**config.mk**
```make
export PLATFORM = asap7
export DESIGN_NAME = branch_resolver
export DESIGN_NICKNAME = d
export VERILOG_FILES = /design/src/rtl/branch_resolver.sv
export SDC_FILE = /design/constraint.sdc
export NUM_CORES = 1
export LEC_CHECK = 0
export BUFFER_PORTS_ARGS = -buffer_cell BUFx2_ASAP7_75t_R
export CAP_MARGIN = 15
export CORE_MARGIN = 2.5
export CORE_UTILIZATION = 50
export CORNER = BC
export CTS_BUF_LIST = BUFx8_ASAP7_75t_R BUFx16f_ASAP7_75t_R
export DETAILED_ROUTE_END_ITERATION = 7
export HOLD_SLACK_MARGIN = 3.0
export PLACE_DENSITY_LB_ADDON = 0.05
export SLEW_MARGIN = 10
export SYNTH_ARGS = -nofsm -noshare
export SYNTH_HDL_FRONTEND = slang
export SYNTH_SLANG_ARGS = --single-unit
```
**constraint.sdc**
```tcl
# times in ps, capacitances in fF
create_clock -name clk -period 685 [get_ports clk]
set_clock_uncertainty 15 [all_clocks]
set_input_delay 34.25 -clock clk [delete_from_list [all_inputs] [get_ports clk]]
set_output_delay 34.25 -clock clk [all_outputs]
set_load 2 [all_outputs]
```
**src/rtl/branch_resolver.sv**
```systemverilog
// branch_resolver: in-order queue of fetched branch predictions, resolved against execute outcomes
// to drive predictor/BTB updates, front-end redirects and saturating perf counters.
module branch_resolver #(
    parameter int DATA_WIDTH  = 32,
    parameter int QUEUE_DEPTH = 4,
    parameter int CNT_WIDTH   = 16
) (
    input  logic                  clk,
    input  logic                  rst,
    input  logic                  i_enq_valid,
    input  logic [DATA_WIDTH-1:0] i_enq_pc,
    input  logic                  i_enq_hit,
    input  logic                  i_enq_pred,
    input  logic [DATA_WIDTH-1:0] i_enq_target,
    output logic                  o_enq_ready,
    input  logic                  i_res_valid,
    input  logic                  i_res_taken,
    input  logic [DATA_WIDTH-1:0] i_res_target,
    output logic                  o_update_predictor,
    output logic                  o_update_btb,
    output logic                  o_actually_taken,
    output logic [DATA_WIDTH-1:0] o_resolved_pc,
    output logic [DATA_WIDTH-1:0] o_resolved_pc_target,
    output logic                  o_redirect_valid,
    output logic [DATA_WIDTH-1:0] o_redirect_pc,
    output logic [CNT_WIDTH-1:0]  o_branch_count,
    output logic [CNT_WIDTH-1:0]  o_mispredict_count,
    output logic                  o_underflow_err
);
    localparam int PW = $clog2(QUEUE_DEPTH);

    logic [DATA_WIDTH-1:0] r_pc  [QUEUE_DEPTH];
    logic [DATA_WIDTH-1:0] r_tgt [QUEUE_DEPTH];
    logic                  r_hit [QUEUE_DEPTH];
    logic                  r_pred[QUEUE_DEPTH];
    logic [PW-1:0]         r_head, r_tail;
    logic [PW:0]           r_count;
    logic                  r_upd, r_btb, r_taken, r_rv, r_uf;
    logic [DATA_WIDTH-1:0] r_rpc, r_rtgt, r_rdpc;
    logic [CNT_WIDTH-1:0]  r_bc, r_mc;

    logic                  w_enq, w_res, w_mis;
    logic [DATA_WIDTH-1:0] w_pc4, w_pred_next, w_act_next;

    assign o_enq_ready = r_count < (PW+1)'(QUEUE_DEPTH);
    assign w_enq       = i_enq_valid && o_enq_ready;
    assign w_res       = i_res_valid && r_count != '0;
    assign w_pc4       = r_pc[r_head] + DATA_WIDTH'(4);
    assign w_pred_next = (r_hit[r_head] && r_pred[r_head]) ? r_tgt[r_head] : w_pc4;
    assign w_act_next  = i_res_taken ? i_res_target : w_pc4;
    assign w_mis       = w_res && (w_pred_next != w_act_next);

    // Wrong-path enqueues during a mispredict never touch the payload.
    always_ff @(posedge clk) begin
        if (w_enq && !w_mis) begin
            r_pc[r_tail]   <= i_enq_pc;
            r_tgt[r_tail]  <= i_enq_target;
            r_hit[r_tail]  <= i_enq_hit;
            r_pred[r_tail] <= i_enq_pred;
        end
    end

    always_ff @(posedge clk) begin
        if (rst) begin
            r_head  <= '0;
            r_tail  <= '0;
            r_count <= '0;
            r_upd   <= 1'b0;
            r_btb   <= 1'b0;
            r_taken <= 1'b0;
            r_rv    <= 1'b0;
            r_uf    <= 1'b0;
            r_rpc   <= '0;
            r_rtgt  <= '0;
            r_rdpc  <= '0;
            r_bc    <= '0;
            r_mc    <= '0;
        end else begin
            r_upd <= w_res;
            r_btb <= w_res && i_res_taken;
            r_rv  <= w_mis;
            if (i_res_valid && r_count == '0)
                r_uf <= 1'b1;
            if (w_res) begin
                r_taken <= i_res_taken;
                r_rpc   <= r_pc[r_head];
                r_rtgt  <= i_res_target;
                r_head  <= r_head + PW'(1);
                if (r_bc != '1)
                    r_bc <= r_bc + CNT_WIDTH'(1);
            end
            if (w_mis) begin
                r_rdpc  <= w_act_next;
                r_count <= '0;
                r_tail  <= r_head + PW'(1);
                if (r_mc != '1)
                    r_mc <= r_mc + CNT_WIDTH'(1);
            end else begin
                if (w_enq)
                    r_tail <= r_tail + PW'(1);
                r_count <= r_count + (PW+1)'(w_enq) - (PW+1)'(w_res);
            end
        end
    end

    assign o_update_predictor   = r_upd;
    assign o_update_btb         = r_btb;
    assign o_actually_taken     = r_taken;
    assign o_resolved_pc        = r_rpc;
    assign o_resolved_pc_target = r_rtgt;
    assign o_redirect_valid     = r_rv;
    assign o_redirect_pc        = r_rdpc;
    assign o_branch_count       = r_bc;
    assign o_mispredict_count   = r_mc;
    assign o_underflow_err      = r_uf;
endmodule

```
==> summary.md, run 1 <==
| Metric | Value |
|---|---|
| Nets | 3113 |
| Multi-input gate area | 170.6 sq um |
| Worst flop-to-flop path endpoint | r_pc[0][30] |
| Pwr dens | 15020 nW/um^2 |
| Hold Crit Class | input pin to flip-flop |
| Main combinational cell family by area after synthesis | compound AO/OA/AOI/OAI gates |
| First-pass DRT Iterations | 5 |
| Synth top area cells | DFFHQNx1 (37%), AO21x1 (9.4%), NOR2x1 (8.2%) |
| Avg Inst Size Synth | 0.1298 sq um |
| FFs w/ async S/R, synth | 0% |
| Most used cell, CP | AND5x1 |
| Clk slew on worst S/H paths | 19 ps |
| R2R cell count | 16 |
| Worst EP arrival | 698 ps |
| ANT nets after route | 0 |
| Total of fill cells in the finished design | 3345 |
| DIE WIDTH | 30.17 um |
| DRC errors left | 0 |
| Adder-Cell Fraction of Synth Area | 0.1059% |
| Crit-path cells | INVx3 > BUFx6f > AOI211x1 > OA222x2 > AND2x2 > AND4x2 > AO21x1 > AND5x1 > AND5x1 > AND5x2 > AND5x1 > AO21x2 > BUFx6f > NOR2x1 > AO21x1 > BUFx2 |
| Finished Core Util | 59.20% |
| Final setup fails | 0 |
| CTS buffer count | 22 |
| Top Usage Layer GRT | M2 |
| Final Max Slew Viols | 0 |
| Critical path endpoint | r_pc[0][30] |
| Initial Utilization | 50.79% |
| Simple logic cell fraction of the synthesized area | 23.00% |
| Avg Vias per Cell | 7.523 |
| Setup TNS | 0 ps |
| Peak supply drop | 4433 uV |
| Top-area cell type share of the netlist area | 37.37% |
| Total power draw | 0.005547 W |
| Average wire per standard cell | 2.604 um |
| Max_cap viols | 0 |
| Register area | 118.4 sq um |
| M2 Usage GRT | 25.13% |
| Period utilization | 94.41% |
| Slowest-stage cell, CP | DFFHQNx2 |
| Gr usage total | 10.76% |
| Clock sinks | 406 |
| Vias in the first global route | 21980 |
| Count leader, synth | DFFHQNx1 |
| Yosys cell types | 51 |
| Crit path largest cell delay | 47 ps |
| GR Util M4 | 2.585% |
| Tmin final | 646.7 ps |
| Share of layout cells above drive strength 1 | 42.96% |
| Area of the mapped netlist | 316.8 sq um |
| H-tree depth | 1 |
| Skew-Pair Late Insertion Delay | 77 ps |
| Startpoint class of the critical path | flip-flop |
| Post-DP HPWL | 5770 um |
| Die height | 30.17 um |
| Primary FF master, synth | DFFHQNx1 |
| Post-Syn Nets | 2545 |
| Vias | 24490 |
| Row count | 92 |
| CTS tree | built |
| Setup WS post-layout | 38.31 ps |
| Largest net degree at the start of global routing | 89 |
| Status | complete, no violations |
| IO Port Bufs | 236 |
| Area grow syn2layout | 16.57% |
| Slew at the pin closest to its max-slew limit | 246.6 ps |
| Initial DRC count | 556 |
| Core Box Area | 623.7 sq um |
| Root buf cell | BUFx8 |
| Global-route wire length before repair | 12540 um |
| Setup WS pre-CTS | 94.36 ps |
| Max-Slew Margin vs Limit | 22.95% |
| M3 Resource Use GR | 22.11% |
| Clock buffer depth | 3 |
| Synth Instances | 2441 |
| Crit. End Element | flip-flop |
| Total wire length | 8477 um |
| # IOs | 237 |
| Seq/Total Area, Yosys | 37.37% |
| RSZ-0062 raised after global routing | no |
| Ant. Diodes | 0 |
| Leakage | 226.9 nW |
| Critical path class | flip-flop to flip-flop |
| Max frequency | 1546 MHz |
| Gpl congestion | 0.5878 |
| Crit-path max FO | 67 |
| Compound-Gate Fraction of Synth Area | 28.17% |
| R2R Setup Slk | 38 ps |
| Most area-hungry cell type in the Yosys netlist | DFFHQNx1 |
| Die footprint | 910.2 sq um |
| Final hold vios | 0 |
| Yosys reg bits | 406 |
| Yosys warning count | 1 |
| XOR/XNOR Fraction of Synth Area | 2.532% |
| Global route overflow | 0 |
| WP data required | 737 ps |
| Synth top cells by count | DFFHQNx1 (406), AO21x1 (339), NOR2x1 (296) |
| Post-cts resize count | 0 |
-- layout by cell type, fill, tap and decap left out, types with 6 or more instances in the layout --
master,instances
OA31x2,6
NAND3x1,11
AO21x2,46
AOI211x1,29
INVx1,220
AOI22x1,8
INVx3,6
AO31x2,8
OAI21x1,38
OAI22x1,23
BUFx3,19
AO211x2,32
OA211x2,153
OR4x1,31
BUFx6f,14
AO32x1,7
OR3x1,65
AND4x1,30
AO221x1,8
BUFx16f,22
OA21x2,33
BUFx2,697
AO21x1,335
AND2x2,102
AOI21x1,10
AO33x2,13
BUFx8,7
NAND2x1,125
AND3x1,59
NOR2x1,296
XOR2x2,16
XNOR2x2,34
OA22x2,6
OA222x2,10
OR2x2,55
DFFHQNx1,404
AND5x1,13
-- sequential cells by signal, indices dropped and copies added (netlist names), 3 cells and up, named ones only --
register and count:
o_branch_count 16, o_mispredict_count 16, o_redirect_pc 32, o_resolved_pc 32, o_resolved_pc_target 32, r_count 3
r_hit 4, r_pc 128, r_pred 4, r_tgt 128
-- final cells by class --
cell class,instances,share of cell area [%]
clock buffers,29,2.243
clock inverters,10,0.2606
inverters,222,2.649
multi-input cells,1627,46.19
flip-flops and latches,406,32.07
well taps,231,1.824
repair buffers,730,14.76
-- worst max-delay path, delay by kind of cell, from the launching register on --
kind / cells / cell delay [ps]
flip-flops: 1 / 47
AO/OA/AOI/OAI: 5 / 123
AND/OR/NAND/NOR: 7 / 226
buffers and inverters: 4 / 105
-- per-layer routing --
layer	vias to the layer above	share of wire [%]	wire length (um)
M7	-	0.047	4
M6	2	0	0
M5	2	3.6	308
M4	192	9.3	789
M3	1341	48	4047
M2	13410	39	3328
M1	9540	-	-
-- cell families (layout without fill, tap and decap cells) --
group,count (synthesis),after routing
xor+xnor,50,50
fa+ha+maj,2,2
compound gates,775,775
simple gates,800,800
buf+inv,408,991
flops,406,406
-- per-stage QoR --
step / instances / cell area [sq um] / hold WS, ps
2_1_floorplan: 2441 / 316.8 / 19.35
3_3_place_gp: 2755 / 326.4 / 20.34
3_5_place_dp: 2755 / 326.4 / 20.45
4_1_cts: 3255 / 369.3 / 3.003
5_1_grt: 3255 / 369.3 / 5.816
6_report: 3255 / 369.3 / 5.763
-- power by group --
group	internal [W]	total, W	leakage, nW	switching (W)
Sequential	0.00163	0.00191	63.9	0.000283
Combinational	0.00154	0.00296	154	0.00142
Clock	0.000348	0.000673	8.75	0.000326
-- worst min path at each step --
stage / end / depth (start not counted) / from
3_5_place_dp: o_redirect_pc[5] / 1 / o_redirect_pc[5]
3_3_place_gp: o_redirect_pc[11] / 1 / o_redirect_pc[11]
4_1_cts: o_resolved_pc_target[22] / 5 / i_res_target[22]
5_1_grt: o_resolved_pc_target[1] / 5 / i_res_target[1]
6_report: r_pc[3][11] / 6 / i_enq_pc[11]
2_1_floorplan: o_redirect_pc[11] / 1 / o_redirect_pc[11]
-- repair_timing --
| item | in CTS | in global routing |
|---|---|---|
| endpoints found under the hold margin | 336 | 0 |
| setup buffers | 0 | 0 |
| endpoints found under the setup margin | 0 | 0 |
| hold buffers | 461 | 0 |
Power figures use the tool's default switching activity.
==> run 2, diff against run 1 <==
--- a/config.mk
+++ b/config.mk
@@ -12,9 +12,9 @@
 export CORNER = BC
 export CTS_BUF_LIST = BUFx8_ASAP7_75t_R BUFx16f_ASAP7_75t_R
 export DETAILED_ROUTE_END_ITERATION = 7
-export HOLD_SLACK_MARGIN = 3.0
+export GPL_TIMING_DRIVEN = 0
 export PLACE_DENSITY_LB_ADDON = 0.05
-export SLEW_MARGIN = 10
+export SLEW_MARGIN = 30
 export SYNTH_ARGS = -nofsm -noshare
 export SYNTH_HDL_FRONTEND = slang
 export SYNTH_SLANG_ARGS = --single-unit
==> run 2 against run 1 <==
Net effect: design area grew 3.3%; setup slack gained 73 ps; non-clock buffer count grew 128; critical path depth grew 1; sequential power is essentially flat; via count grew 8.7%; global-route usage grew 2.0 points; combinational power grew 6%; sequential cell count is the same; critical path type unchanged; largest cell class unchanged.
==> summary.md, run 2 (same netlist as run 1, synthesis figures left out) <==
| Metric | Value |
|---|---|
| Status | complete, no violations |
| Area grow syn2layout | 20.37% |
| WHS Endpoint | o_redirect_pc[22] |
| R2R cell count | 17 |
| M2 Wirelength | 3726 um |
| Root buf cell | BUFx8 |
| Final hold vios | 0 |
| H-tree depth | 1 |
| Gpl congestion | 0.6304 |
| Final setup fails | 0 |
| Leading cell types in the layout, fill and taps excluded | BUFx2 (768), DFFHQNx1 (406), AO21x1 (339), NOR2x1 (296), INVx1 (223) |
| Slew at the pin closest to its max-slew limit | 75.16 ps |
| Tmin final | 574.1 ps |
| Worst flop-to-flop path endpoint | r_tgt[3][19] |
| Global route overflow | 0 |
| Routed wl M4 | 1251 um |
| Highest routed layer | M6 |
| Nets | 3241 |
| Critical path class | flip-flop to flip-flop |
| Hold Startpoint | i_res_target[22] |
| Post-DP HPWL | 7442 um |
| Commonest non-fill, non-tap cell in the layout | BUFx2 |
| Share of layout cells above drive strength 1 | 44.97% |
| Initial DRC count | 593 |
| Crit-path max FO | 10 |
| Peak supply drop | 3824 uV |
| Hold Crit Class | input pin to flip-flop |
| Leakage | 241.0 nW |
| Ant. Diodes | 0 |
| First-pass DRT Iterations | 4 |
| Max-Slew Margin vs Limit | 76.51% |
| Non-filler instance count after layout | 3384 |
| Cells after DPL | 2906 |
| RSZ-0062 raised after global routing | no |
| Startpoint class of the critical path | flip-flop |
| Vias | 26610 |
| Initial Utilization | 50.79% |
| CTS buffer count | 22 |
| Wire length on M3 | 4745 um |
| Period utilization | 83.81% |
| Die height | 30.17 um |
| Clock sinks | 406 |
| CTS tree | built |
| Max_cap viols | 0 |
| DIE WIDTH | 30.17 um |
| Post-cts resize count | 0 |
| Max frequency | 1742 MHz |
| Row count | 92 |
| IO Port Bufs | 234 |
| Clk slew on worst S/H paths | 16 ps |
| Gr usage total | 12.72% |
| Vias in the first global route | 23560 |
| Finished Core Util | 61.13% |
| Final Max Slew Viols | 0 |
| Clock buffer depth | 3 |
| WP data required | 733 ps |
| Setup TNS | 0 ps |
| # IOs | 237 |
| Total of fill cells in the finished design | 3316 |
| DRC errors left | 0 |
| Global-route wire length before repair | 14330 um |
| ANT nets after route | 0 |
| Avg Vias per Cell | 7.863 |
| Total wire length | 10050 um |
| Hold path cells | 5 |
| Die footprint | 910.2 sq um |
| Pwr dens | 15000 nW/um^2 |
| Largest regs | r_pc x128, r_tgt x128 |
| Crit. End Element | flip-flop |
| R2R Setup Slk | 111 ps |
| Average wire per standard cell | 2.971 um |
| Skew-Pair Late Insertion Delay | 76 ps |
| Core Box Area | 623.7 sq um |
| Worst EP arrival | 622 ps |
| Largest net degree at the start of global routing | 25 |
## run 2: final cells by class
cell class                 instances  area (sq um)  area share [%]
buffer                           186         18.17           4.764
multi-input combinational       1627         170.4           44.70
tap                              231         6.736           1.767
inverter                         222         9.769           2.562
sequential                       406         118.4           31.05
timing repair buffer             672         48.99           12.85
clock inverter                    12        0.9914          0.2600
clock buffer                      28         7.815           2.050
## run 2: power by group
part           internal (W)  total (W)  switching [W]
Sequential          0.00163    0.00192       0.000288
Clock              0.000327   0.000652       0.000325
Combinational       0.00162    0.00315        0.00153
## run 2: worst max-delay path by stage
| stage | slack (ps) | to | startpoint |
|---|---|---|---|
| floorplan | 222 | o_mispredict_count[12] | flip-flop |
| global placement | 140 | r_tgt[3][19] | flip-flop |
| detailed placement | 141 | r_tgt[3][19] | flip-flop |
| CTS | 124 | r_tgt[3][15] | flip-flop |
| global route | 101 | r_tgt[3][18] | flip-flop |
| finish | 111 | r_tgt[3][19] | flip-flop |
## run 2: layer usage
layer  track usage [%]  vias up
M7                   0        -
M6                   0        0
M5               2.375        8
M4               3.954      220
M3               26.01     1992
M2               29.29    14590
M1                   -     9797
## run 2: what timing repair did
item	CTS	global route
endpoints found under the setup margin	0	0
hold buffers	435	3
setup buffers	0	0
hold endpoints to repair	334	6
## run 2: per-stage QoR
stage	hold slack [ps]	worst slack [ps]	power, W	area, sq um
finish	2.831	110.9	0.005720	381.3
global route	0.04317	100.7	0.005864	381.3
CTS	0.1053	124.3	0.005687	381.1
detailed placement	20.51	141.0	0.004891	340.6
global placement	20.36	139.5	0.004867	340.6
floorplan	19.35	221.7	0.004381	316.8
## run 2: worst max-delay path: stages, from the launching register on
cell and delay (ps):
DFFHQNx1 61, BUFx2 36, BUFx2 35, BUFx2 36
BUFx2 34, AO21x1 36, XNOR2x2 27, AND3x1 17
OA222x2 24, AND5x1 31, AND5x1 35, AND3x1 31
AO21x1 22, BUFx6f 18, BUFx12f 17, BUFx3 23
AO21x1 17, BUFx2 13
==> run 3, diff against run 2 <==
==> constraint.sdc (replaced) <==
# times in ps, capacitances in fF
create_clock -name clk -period 475 [get_ports clk]
set_clock_uncertainty 15 [all_clocks]
set_input_delay 23.75 -clock clk [delete_from_list [all_inputs] [get_ports clk]]
set_output_delay 23.75 -clock clk [all_outputs]
set_load 2 [all_outputs]
==> run 3 against run 2 <==
Net effect: the run now ends with setup timing unresolved; clock power is 45% higher; register-to-register slack lost 150 ps; utilization rose by 4.1 points; fmax rose by 12%; sequential share of layout area fell by 1.9 points; die area unchanged; first-iteration DRC count down 2.7%; wire length grew 4.1%.
==> summary.md, run 3 (same netlist as run 1, synthesis figures left out) <==
| Metric | Value |
|---|---|
| Status | finished, violations left |
| Failing checks | setup timing |
| Peak supply drop | 5967 uV |
| Setup WS post-layout | -36.34 ps |
| Total wire length | 10460 um |
| Root buf cell | BUFx8 |
| Top Family by Delay on Critical Path | simple AND/OR/NAND/NOR gates |
| Global-route wire length before repair | 14630 um |
| Most used cell, CP | BUFx12f |
| Post-DP HPWL | 7442 um |
| Nets | 3370 |
| Largest net degree at the start of global routing | 25 |
| Combinational Power Share | 56.5% |
| Final hold vios | 0 |
| Crit path largest cell delay | 46 ps |
| Hold path cells | 5 |
| Row count | 92 |
| WP data required | 526 ps |
| RSZ-0062 raised after global routing | yes |
| Max-Slew Margin vs Limit | 78.41% |
| Max frequency | 1956 MHz |
| CTS tree | built |
| Clock buffer depth | 3 |
| Gpl congestion | 0.6304 |
| H-tree depth | 1 |
| Initial DRC count | 577 |
| DRC errors left | 0 |
| Crit-path max FO | 10 |
| Ant. Diodes | 0 |
| Leading cell types in the layout, fill and taps excluded | BUFx2 (767), DFFHQNx1 (405), AO21x1 (330), NOR2x1 (280), INVx1 (223) |
| DIE WIDTH | 30.17 um |
| Vias in the first global route | 24010 |
| Average wire per standard cell | 2.979 um |
| Die height | 30.17 um |
| Die footprint | 910.2 sq um |
| Area grow syn2layout | 28.45% |
| Crit-path cells | BUFx12 > BUFx12f > BUFx12f > AND2x4 > AOI211x1 > OA222x2 > AND3x4 > BUFx4f > NAND2x1 > NAND2x1 > OA211x2 > AND5x1 > AND4x2 > AND5x1 > AO21x1 > BUFx6f > BUFx3 > BUFx6f > BUFx12f > NOR2x1 > AO21x1 |
| Int Pwr | 0.005379 W |
| Final setup fails | 315 |
| Sequential Power Share | 32.5% |
| Commonest non-fill, non-tap cell in the layout | BUFx2 |
| Clk slew on worst S/H paths | 18 ps |
| Routed wl M4 | 1341 um |
| Hold Crit Class | input pin to flip-flop |
| Critical path class | flip-flop to flip-flop |
| Crit. End Element | flip-flop |
| CP bufs+invs | 8 |
| Largest regs | r_pc x128, r_tgt x128 |
| Initial Utilization | 50.79% |
| Clock sinks | 406 |
| Net switching power | 0.003182 W |
| Wire length on M3 | 4891 um |
| Leakage | 274.6 nW |
| Vias | 27500 |
| R2R cell count | 21 |
| Slew at the pin closest to its max-slew limit | 69.10 ps |
| Worst EP arrival | 562 ps |
| Setup TNS | -7870 ps |
| Clk pwr share | 11.0% |
| Tmin final | 511.3 ps |
| Global route overflow | 0 |
| ANT nets after route | 0 |
| # IOs | 237 |
| CTS buffer count | 22 |
| Setup WS pre-CTS | -68.97 ps |
| M2 Wirelength | 3833 um |
| Gr usage total | 13.03% |
| Skew-Pair Late Insertion Delay | 76 ps |
| Avg Vias per Cell | 7.827 |
| IO Port Bufs | 234 |
| Startpoint class of the critical path | flip-flop |
| WP depth | 21 |
| Period utilization | 107.7% |
| Core Box Area | 623.7 sq um |
| Final Max Slew Viols | 0 |
| Max_cap viols | 0 |
| Switching Share | 37.16% |
| First-pass DRT Iterations | 4 |
| Pwr dens | 21040 nW/um^2 |
| Slowest-stage cell, CP | DFFHQNx1 |
| Share of layout cells above drive strength 1 | 48.54% |
| Total power draw | 0.008561 W |
## run 3: layout make-up
cell class	instances	area (sq um)
flip-flops and latches	406	118.4
clock buffers	28	7.815
plain buffers	179	24.52
clock inverters	12	0.9914
inverters	222	9.769
repair buffers	808	65.46
fillers	3261	216.8
multi-input cells	1627	173.2
well taps	231	6.736
## run 3: path summary, 6_finish.rpt
kind                                        start                  endpoint  slack, ps
worst min register to register  o_redirect_pc[11]         o_redirect_pc[11]         20
worst min-delay path             i_res_target[25]  o_resolved_pc_target[25]          3
worst max-delay path                    flip-flop               r_pc[0][24]        -36
worst max register to register          flip-flop               r_pc[0][24]        -36
## run 3: power groups by stage
stage / registers [W] / clock network (W) / logic [W]
floorplan: 0.00277 / 0 / 0.00354
global placement: 0.00281 / 0 / 0.00421
detailed placement: 0.00281 / 0 / 0.00424
CTS: 0.00278 / 0.000942 / 0.00457
global route: 0.00281 / 0.000976 / 0.00497
finish: 0.00278 / 0.000944 / 0.00484
## run 3: per-layer routing
metal	vias up	share of wire, %	GRT usage, %
M7	-	0	0
M6	2	0	0
M5	2	3.8	2.970
M4	264	13	3.619
M3	2199	47	26.22
M2	14980	37	30.41
M1	10050	-	-
## run 3: repair_timing
item                                    CTS  global route
cloned                                    9            16
setup buffers                            47            34
hold buffers                            468             0
hold endpoints to repair                340             0
gates resized for setup                 188           128
endpoints found under the setup margin  318           316
pin swaps                                44            66
## run 3: metrics by stage
step                      instance area (sq um)  util (%)  hold slack, ps  std cells
after floorplan                           316.8         -           12.33       2441
after global placement                    340.6     54.60           20.36       2906
after detailed placement                  340.6     54.60           20.51       2906
after CTS                                 394.9     63.32          0.2803       3467
after global routing                      406.9     65.23          0.8804       3513
final                                     406.9     65.23           3.392       3513
## run 3: worst min-delay path, stage by stage
cell	delay [ps]
BUFx2	11
BUFx2	18
BUFx2	19
OA211x2	22
BUFx2	13
